**src/rtl/stopwatch_pkg.sv**
```systemverilog
// Shared types and constants for the stopwatch sequencing controller.
package stopwatch_pkg;

  typedef enum logic [1:0] {
    IDLE  = 2'd0,
    RUN   = 2'd1,
    INC   = 2'd2,
    CARRY = 2'd3
  } state_t;

  localparam logic [7:0]  SEC_LIMIT_DEF = 8'h60;
  localparam logic [15:0] MIN_STEP_DEF  = 16'h0100;

  // BCD field slices of the {M1,M0,S1,S0} count word
  localparam int SEC_LO_MSB = 7;
  localparam int SEC_LO_LSB = 0;
  localparam int MIN_HI_MSB = 15;
  localparam int MIN_HI_LSB = 8;

endpackage

```
**src/rtl/stopwatch_seq_ctrl.sv**
```systemverilog
// Sequencing controller for the stopwatch BCD adder: runs a seconds pass per
// tick and a minute-carry pass when seconds reach the limit; owns run/stop,
// clear, lap freeze and the sticky wrap flag.
module stopwatch_seq_ctrl
  import stopwatch_pkg::*;
#(
  parameter logic [7:0]  SEC_LIMIT = SEC_LIMIT_DEF,
  parameter logic [15:0] MIN_STEP  = MIN_STEP_DEF
) (
  input  logic        clk,
  input  logic        rst,
  input  logic        tick,
  input  logic        start_stop,
  input  logic        clear,
  input  logic        lap,
  output logic [15:0] add_a,
  output logic [15:0] add_b,
  output logic        add_cin,
  input  logic [15:0] add_sum,
  input  logic        add_cout,
  output logic [15:0] count,
  output logic [15:0] disp,
  output logic        running,
  output logic        lap_active,
  output logic        busy,
  output logic        ovf
);

  state_t      state, state_n;
  logic [15:0] snap, snap_n, count_n;
  logic        run_n, lap_n, ovf_n, pend, pend_n;

  // Adder operand drive and busy flag decoded from the current state
  always_comb begin
    add_a   = count;
    add_b   = '0;
    add_cin = 1'b0;
    busy    = 1'b0;
    case (state)
      INC: begin
        add_cin = 1'b1;
        busy    = 1'b1;
      end
      CARRY: begin
        add_b = MIN_STEP;
        busy  = 1'b1;
      end
      default: ;
    endcase
  end

  // Next-state, count, flag and snapshot computation
  always_comb begin
    state_n = state;
    count_n = count;
    snap_n  = snap;
    lap_n   = lap_active;
    ovf_n   = ovf;
    pend_n  = pend;
    run_n   = running ^ start_stop;

    if (clear) begin
      // clear aborts any pass; start_stop still toggles running alongside it
      count_n = '0;
      snap_n  = '0;
      lap_n   = 1'b0;
      ovf_n   = 1'b0;
      pend_n  = 1'b0;
      state_n = run_n ? RUN : IDLE;
    end else begin
      case (state)
        IDLE: begin
          if (start_stop) state_n = RUN;
        end
        RUN: begin
          if (start_stop) begin
            state_n = IDLE;
          end else if (tick || pend) begin
            state_n = INC;
            pend_n  = 1'b0;
          end
        end
        INC: begin
          if (tick) pend_n = 1'b1;
          if (add_sum[SEC_LO_MSB:SEC_LO_LSB] == SEC_LIMIT) begin
            count_n = {count[MIN_HI_MSB:MIN_HI_LSB], 8'h00};
            state_n = CARRY;
          end else begin
            count_n = add_sum;
            state_n = run_n ? RUN : IDLE;
          end
        end
        CARRY: begin
          if (tick) pend_n = 1'b1;
          if (add_cout) begin
            count_n = '0;
            ovf_n   = 1'b1;
          end else begin
            count_n = add_sum;
          end
          state_n = run_n ? RUN : IDLE;
        end
        default: state_n = IDLE;
      endcase

      // Stopping drops any queued tick but keeps one arriving in the same cycle
      if (running && start_stop) pend_n = tick;

      if (!start_stop && lap) begin
        if (lap_active) begin
          lap_n = 1'b0;
        end else if (running) begin
          snap_n = count;
          lap_n  = 1'b1;
        end
      end
    end
  end

  // State and datapath registers; disp is registered from the next values
  always_ff @(posedge clk or posedge rst) begin
    if (rst) begin
      state      <= IDLE;
      count      <= '0;
      snap       <= '0;
      disp       <= '0;
      running    <= 1'b0;
      lap_active <= 1'b0;
      ovf        <= 1'b0;
      pend       <= 1'b0;
    end else begin
      state      <= state_n;
      count      <= count_n;
      snap       <= snap_n;
      disp       <= lap_n ? snap_n : count_n;
      running    <= run_n;
      lap_active <= lap_n;
      ovf        <= ovf_n;
      pend       <= pend_n;
    end
  end

endmodule

```
**config.mk**
```make
export PLATFORM = ihp-sg13g2
export DESIGN_NAME = stopwatch_seq_ctrl
export DESIGN_NICKNAME = d
export VERILOG_FILES = /design/src/rtl/stopwatch_pkg.sv /design/src/rtl/stopwatch_seq_ctrl.sv
export SDC_FILE = /design/constraint.sdc
export NUM_CORES = 1
export LEC_CHECK = 0
export ABC_CLOCK_PERIOD_IN_PS = 4100
export BUFFER_PORTS_ARGS = -buffer_cell sg13g2_buf_2
export CAP_MARGIN = 20
export CORE_ASPECT_RATIO = 0.5
export CORE_UTILIZATION = 54
export DETAILED_ROUTE_END_ITERATION = 10
export PLACE_DENSITY = 0.86
export SLEW_MARGIN = 15
export SYNTH_ARGS = -nofsm -noshare
export SYNTH_HDL_FRONTEND = slang
export SYNTH_SLANG_ARGS = --single-unit
```
**constraint.sdc**
```tcl
create_clock -name clk -period 4.1 [get_ports clk]
set_input_delay 0.41 -clock clk [delete_from_list [all_inputs] [get_ports clk]]
set_output_delay 0.41 -clock clk [all_outputs]
set_load 0.01 [all_outputs]
```
### Word level (Yosys, flattened, before mapping)

Index checks and enable logic that the tools add are counted.

| cells by class | value |
|---|---|
| bitwise operators | 1 |
| eq/ne operators | 9 |
| reduce and logical (&&, ||, !) cells | 12 |
| multiplexer cells | 32 |

Operator list:

| operator | number |
|---|---|
| two-way mux 16 bit | 8 |
| case mux 16 bit (2 select lines) | 1 |
| two-way mux 1 bit | 15 |
| inequality test 4 bit, second input constant | 3 |
| two-way mux 2 bit | 5 |
| two-way mux 9 bit | 1 |
| == test 8 x 7 -> 1 bit, second input constant | 1 |
| case mux 2 bit (4 select lines) | 1 |
| == test 2 bit, second input constant | 2 |
| inequality test 4 x 1 -> 1 bit, second input constant | 1 |
| AND reduction 2 bit | 2 |
| AND reduction 4 bit | 1 |
| nonzero test 2 bit | 2 |
| nonzero test 4 bit | 1 |
| inequality test 3 bit, second input constant | 1 |
| == test 2 x 1 -> 1 bit, second input constant | 1 |
| logical AND 1 bit | 2 |
| zero test 2 bit | 1 |
| case mux 1 bit (2 select lines) | 1 |
| OR reduction 2 bit | 1 |
| zero test 1 bit | 1 |
| logical OR 1 bit | 1 |
| bitwise XOR 1 bit | 1 |

| word-level totals | value |
|---|---|
| bits of input ports | 23 |
| bits in registers | 54 |
| output and inout port bits | 69 |
| word-level logic and storage cells | 62 |

### Longest topological paths before layout

Gate-level depths: netlist (run 1).

| depth | value |
|---|---|
| depth after elaboration | 6 |
| depth in mapped cells | 7 |
| mapped depth without buffers | 6 |

### Worst setup path before layout (run 1)

Ideal clock, no wire load.

| timing path | value |
|---|---|
| path type | input-to-reg |
| from | input clear |
| to | register disp[14] |
| data arrival time | 1.058 ns |
| slack | 2.912 ns |
| data required time | 3.970 ns |
| cell stages on the path | 7 |
| setup time | 0.130 ns |
| cells stage by stage | buf_8 nand2b_1 a21oi_2 and2_1 buf_4 a22oi_1 o21ai_1 |

| between the ends | value |
|---|---|
| longest elaborated chain between the ends | 2 |
| elaborated cells on any way between the ends | 4 |
| those cells by class | 4 x mux |

Ends and longest elaborated chain:

| element | line | source |
|---|---|---|
| start: declaration | stopwatch_seq_ctrl.sv:14 | `input logic clear,` |
| two-way mux 16 bit / two-way mux 1 bit (equally long branches) | stopwatch_seq_ctrl.sv:62 | `if (clear) begin` |
| two-way mux 16 bit * | stopwatch_seq_ctrl.sv:135 | `disp <= lap_n ? snap_n : count_n;` |
| end signal: assignment | stopwatch_seq_ctrl.sv:135 |  |
| end: declaration | stopwatch_seq_ctrl.sv:22 | `output logic [15:0] disp,` |

Mark *: on every way between the ends. The rest lies on a longest branch, timed or not.
A chain may end at the register's enable or synchronous reset.

==> results.py, run 1 <==
metrics = {
    "power": {
        "switchingPower_uw": 207,
        "pwr-share-clk_pct": 17.2,
        "switching_share_pct": 19.0,
        "combPwrFrac_pct": 12.6,
        "max-vdd-ir-drop_mv": 1.48,
        "pwr-share-seq_pct": 70.2,
        "intPower_uw": 881,
        "powerDensity_mw_per_mm2": 213,
        "p_leak_uw": 0.191,
    },
    "logic_synthesis": {
        "ys_ff_latch": 54,
        "synth_flop_cell": "dfrbpq_1",
        "synth_top_area_cell": "dfrbpq_1",
        "synthXorXnorAreaFrac_pct": 0.333,
        "synth-compound-area-share_pct": 13.1,
        "synth.top_cell.area_share_pct": 60.8,
        "synth_comb_area_leader": "compound AO/OA/AOI/OAI gates",
        "synthMuxAreaShare_pct": 2.50,
        "synth_warnings": 1,
        "yosysSeqAreaShare_pct": 60.8,
        "ys_types": 28,
        "ys_top_cells_by_count": "dfrbpq_1, buf_1, a21oi_1, inv_1, a22oi_1",
        "syn-instance-count": 243,
        "synth_area_mm2": 0.00435,
        "yosysMostFrequentCell": "dfrbpq_1",
        "syn_area_per_cell_um2": 17.9,
        "yosys.area_share.simple_pct": 13.0,
        "synth_top_cells_by_area": "dfrbpq_1, buf_1, a22oi_1",
    },
    "clock_tree": {
        "clk_path_buf_depth": 2,
        "cts_root_buffer": "buf_4",
        "cts_tree": "built",
        "insertion_delay_ps": 240,
        "cts_hold_buffers": 0,
        "cts_setup_buffers": 0,
        "cts_sinks": 54,
        "htreeDepth": 3,
        "cts_resized": 0,
        "clk_pin_slew_ps": 50,
        "numCtsBuffers": 9,
    },
    "floorplan": {
        "io_pins": 92,
        "core_area_mm2": 0.00766,
        "dieHeight_um": 98.5,
        "die_x_um": 162,
        "num_rows": 16,
        "die_area_mm2": 0.0160,
        "start_util_pct": 56.8,
        "nWellTaps": 0,
    },
    "timing": {
        "setup_viol": 0,
        "hold_viol": 0,
        "setup_tns_ps": 0,
        "grt_setup_unrepaired": "no",
        "drv_fanout": 0,
        "fmax_mhz": 767,
        "final.min_clock_period_ps": 1300,
        "fin_ws_ps": 2800,
        "finalCritPeriodShare_pct": 31.8,
        "maxSlewViolCount": 0,
        "worst_pin_slew_ps": 223,
        "slew_headroom_pct": 91.1,
        "skew_ps": 5.15,
    },
    "drt": {
        "dr_wl_metal3_mm": 3.52,
        "drt_iter0_drc": 183,
        "antenna_left": 0,
        "vias": 1913,
        "firstDrtPassIters": 4,
        "drt_drc_violations_left": 0,
        "viasPerCell": 5.89,
        "wl_mm": 8.68,
        "routedWlPerCell_um": 26.7,
        "drt-metal2-wl_mm": 4.93,
        "wl_metal4_um": 226,
        "dr.max_layer_used": "Metal4",
    },
    "status": {
        "outcome": "finished, final reports clean",
    },
    "setup_path": {
        "rr_endpoint": "disp[7]",
        "reg2reg_from": "running",
        "cp-end-kind": "asynchronous set/reset pin",
        "worstSetupPathType": "in2async",
        "crit_path_max_fanout": 8,
        "critical_path_arrival_ps": 1360,
        "cp-start-kind": "primary input",
        "reg2reg_depth": 7,
        "ff2ff_setup_slack_ps": 2820,
        "worstPathRequired_ps": 4160,
    },
    "job": {
        "drv_cap": 0,
    },
    "finish": {
        "design_area_mm2": 0.00512,
        "n_antenna_cell": 0,
        "area_delta_synth_final_pct": 17.5,
        "drive_above_1_share_pct": 28.6,
        "postLayoutCoreUtil_pct": 66.8,
        "nNetsFinal": 348,
        "fillerInstances": 363,
    },
    "placed_design": {
        "pre_cts_slack_ps": 2570,
        "dp_hpwl_mm": 7.02,
        "place_area_mm2": 0.00498,
        "gp_congestion": 0.514,
        "io_buffers": 76,
    },
    "global_routing": {
        "grt_antenna_before_repair": 0,
        "track_usage_pct": 7.65,
        "grt_max_degree": 9,
        "grt_pass1_vias": 1943,
        "grt_overflow_total": 0,
        "grt_pass1_wl_mm": 13.6,
    },
    "hold_path": {
        "min_delay_path_depth": 2,
        "hp-class": "reg2reg",
        "hold_start": "ovf",
        "min_to": "ovf",
    },
}
## sequential cells by signal, indices dropped and copies added, names as in the netlist
name        flops
disp           16
running         1
lap_active      1
add_a          16
snap           16
pend            1
state           2
ovf             1
## cell families (layout without fill, tap and decap cells)
logic type / count (synthesis) / in the layout
other cells: 1 / 15
flops: 54 / 54
buf+inv: 61 / 129
xor+xnor: 1 / 1
compound gates: 56 / 56
mux: 6 / 6
simple gates: 64 / 64
## placed cells by master, fill, tap and decap left out
cell type and count:
dfrbpq_1 54, a21oi_1 19, nand3_1 11, nor3_1 2
nand2_1 13, nor2b_1 9, buf_4 9, inv_2 1
mux2_1 6, buf_2 76, o21ai_1 13, nand2b_1 5
a22oi_1 16, a21oi_2 2, nand4_1 1, nor3_2 1
nor2_1 13, and2_1 2, tielo 15, inv_1 21
nand3b_1 3, a21o_1 6, nor2b_2 2, nand2b_2 1
buf_1 22, xor2_1 1, nor2_2 1
## layout make-up
type | count | area (um2) | area share, %
tie | 15 | 109 | 2.13
clock buffer | 9 | 131 | 2.55
clock inverter | 2 | 10.9 | 0.213
multi-input combinational | 127 | 1260 | 24.6
sequential | 54 | 2650 | 51.7
inverter | 20 | 111 | 2.16
timing repair buffer | 98 | 849 | 16.6
## per-stage QoR
stage	hold slack [ps]	cells	total power (uW)
2_1_floorplan	283	257	857
3_3_place_gp	273	314	904
3_5_place_dp	283	314	909
4_1_cts	296	325	1090
5_1_grt	311	325	1130
6_report	295	325	1090
## power by group through the flow
stage / logic, uW / registers, uW / clock network (uW)
after floorplan: 81.7 / 775 / 0
after global placement: 131 / 773 / 0
after detailed placement: 136 / 774 / 0
after CTS: 136 / 764 / 191
after global routing: 152 / 766 / 209
final: 138 / 764 / 187
## metal layers
layer   global-route usage, %  vias to the layer above
Metal1                      -                      968
Metal2                   21.3                      881
Metal3                   10.8                       64
Metal4                      0                        0
Metal5                      0                        -
## worst max-delay path by stage
stage | from | cells past startpoint | to
2_1_floorplan | rst | 1 | add_a[0]
4_1_cts | rst | 6 | disp[4]
6_report | rst | 6 | add_a[12]
3_3_place_gp | rst | 6 | snap[12]
5_1_grt | running | 7 | disp[4]
3_5_place_dp | rst | 6 | snap[12]
## critical path, cell delays in order
cell   delay, ps
buf_2         60
inv_1         90
buf_1        190
buf_1        180
buf_1        190
buf_1        240
(Power assumes the default switching activity.)
==> run 2: changes to the inputs <==
ABC_CLOCK_PERIOD_IN_PS = 1150   (was 4100)
CORE_UTILIZATION = 45   (was 54)
PLACE_DENSITY = 0.77   (was 0.86)
clock period = 1.15 ns   (was 4.1 ns; I/O delays follow)
==> run 2 against run 1 <==
Clock skew decreased by 0.84 ps. Sequential cell count unchanged. Total power rose to 3.9 times the previous value. Largest cell class unchanged. Design area increased by 3.5%. Core utilization fell by 11 points. Sequential share of layout area is 1.7 points lower.
==> results.py, run 2 (synthesized netlist as in run 1, its figures left out) <==
metrics = {
    "setup_path": {
        "startpoint": "state[0]",
        "reg2reg_from": "state[0]",
        "worstSetupPathType": "reg2reg",
        "reg2reg_depth": 7,
        "crit_path_max_fanout": 8,
        "worstPathRequired_ps": 1200,
        "cpPeakStageDelay_ps": 180,
        "worst_path_max_delay_cell": "dfrbpq_1",
        "ff2ff_setup_slack_ps": 80,
        "cp-end-kind": "flop",
        "cp.depth": 7,
        "critical_path_arrival_ps": 1110,
        "rr_endpoint": "disp[14]",
        "crit_buf_inv": 2,
        "cp-start-kind": "flop",
        "cp-endpoint": "disp[14]",
        "path_cells": "nor3_2, nand4_1, buf_1, a21oi_2, buf_4, a22oi_1, o21ai_1",
        "path_delay_family": "compound AO/OA/AOI/OAI gates",
    },
    "clock_tree": {
        "cts_resized": 0,
        "numCtsBuffers": 9,
        "cts_setup_buffers": 0,
        "cts_tree": "built",
        "cts_root_buffer": "buf_8",
        "htreeDepth": 3,
        "clk_path_buf_depth": 2,
        "cts_sinks": 54,
        "insertion_delay_ps": 170,
        "cts_hold_buffers": 0,
        "clk_pin_slew_ps": 30,
    },
    "finish": {
        "multi_input_area_mm2": 0.00126,
        "fillerInstances": 497,
        "final-seq-area_mm2": 0.00265,
        "nNetsFinal": 356,
        "design_area_mm2": 0.00529,
        "postLayoutCoreUtil_pct": 56.1,
        "area_delta_synth_final_pct": 21.6,
        "layout_commonest_cell": "buf_2",
        "drive_above_1_share_pct": 30.9,
        "n_antenna_cell": 0,
        "final_cell_mix": "buf_2, dfrbpq_1, buf_1, inv_1, a21oi_1",
    },
    "global_routing": {
        "track_usage_pct": 6.68,
        "grt_pass1_wl_mm": 13.6,
        "grt_pass1_vias": 1947,
        "grt_overflow_total": 0,
        "grt_max_degree": 9,
        "grt_antenna_before_repair": 0,
    },
    "floorplan": {
        "io_pins": 92,
        "num_rows": 18,
        "die_x_um": 174,
        "die_area_mm2": 0.0182,
        "dieHeight_um": 105,
        "nWellTaps": 0,
        "start_util_pct": 46.1,
        "core_area_mm2": 0.00944,
    },
    "timing": {
        "fin_ws_ps": 83.7,
        "skew_ps": 4.31,
        "worst_pin_slew_ps": 220,
        "fmax_mhz": 938,
        "hold_viol": 0,
        "maxSlewViolCount": 0,
        "slew_headroom_pct": 91.2,
        "finalCritPeriodShare_pct": 92.7,
        "setup_tns_ps": 0,
        "drv_fanout": 0,
        "final.min_clock_period_ps": 1070,
        "setup_viol": 0,
        "grt_setup_unrepaired": "no",
    },
    "hold_path": {
        "hp-class": "in2reg",
        "min_delay_path_depth": 2,
        "hold_start": "clear",
    },
    "drt": {
        "firstDrtPassIters": 4,
        "drt-metal2-wl_mm": 4.99,
        "drt_iter0_drc": 132,
        "dr_wl_metal3_mm": 3.59,
        "wl_metal4_um": 157,
        "viasPerCell": 5.64,
        "wl_mm": 8.74,
        "vias": 1878,
        "antenna_left": 0,
        "drt_drc_violations_left": 0,
        "routedWlPerCell_um": 26.2,
    },
    "placed_design": {
        "gp_congestion": 0.515,
        "place_area_mm2": 0.00507,
        "dp_hpwl_mm": 7.13,
        "pre_cts_slack_ps": 89.0,
        "io_buffers": 76,
    },
    "job": {
        "drv_cap": 0,
    },
    "power": {
        "max-vdd-ir-drop_mv": 8.14,
        "p_leak_uw": 0.293,
        "powerDensity_mw_per_mm2": 807,
    },
    "status": {
        "outcome": "finished, final reports clean",
    },
}
run 2: worst min path at each step:
stage	end
after global placement	ovf
after floorplan	running
after global routing	snap[14]
after detailed placement	ovf
final	snap[14]
after CTS	pend
run 2: final cells by class:
type,instances,share of cell area [%]
multi-input cells,127,23.8
repair buffers,106,17.8
clock buffers,9,4.01
clock inverters,2,0.206
inverters,20,2.12
flip-flops and latches,54,50.0
tie cells,15,2.06
run 2: routing by layer:
| metal | vias up | part of all wire, % | GRT usage [%] |
|---|---|---|---|
| Metal2 | 863 | 57 | 18.2 |
| Metal3 | 26 | 41 | 9.73 |
| Metal4 | 0 | 1.8 | 0 |
| Metal1 | 989 | - | - |
| Metal5 | - | 0 | 0 |
run 2: report_power, final:
part	internal (uW)	switching (uW)
Sequential	2680	33.8
Clock	581	432
Combinational	210	335
run 2: per-stage QoR:
| step | power (uW) | instances | hold slack, ps |
|---|---|---|---|
| 2_1_floorplan | 3050 | 257 | 209 |
| 3_3_place_gp | 3270 | 322 | 271 |
| 3_5_place_dp | 3280 | 322 | 283 |
| 4_1_cts | 4290 | 333 | 117 |
| 5_1_grt | 4420 | 333 | 115 |
| 6_report | 4270 | 333 | 124 |
run 2: worst register-to-register path, stage delays in order (launching register included):
cell and delay (ps):
dfrbpq_1 180, nor3_2 90, nand4_1 150, buf_1 120, a21oi_2 90, buf_4 130
a22oi_1 80, o21ai_1 100
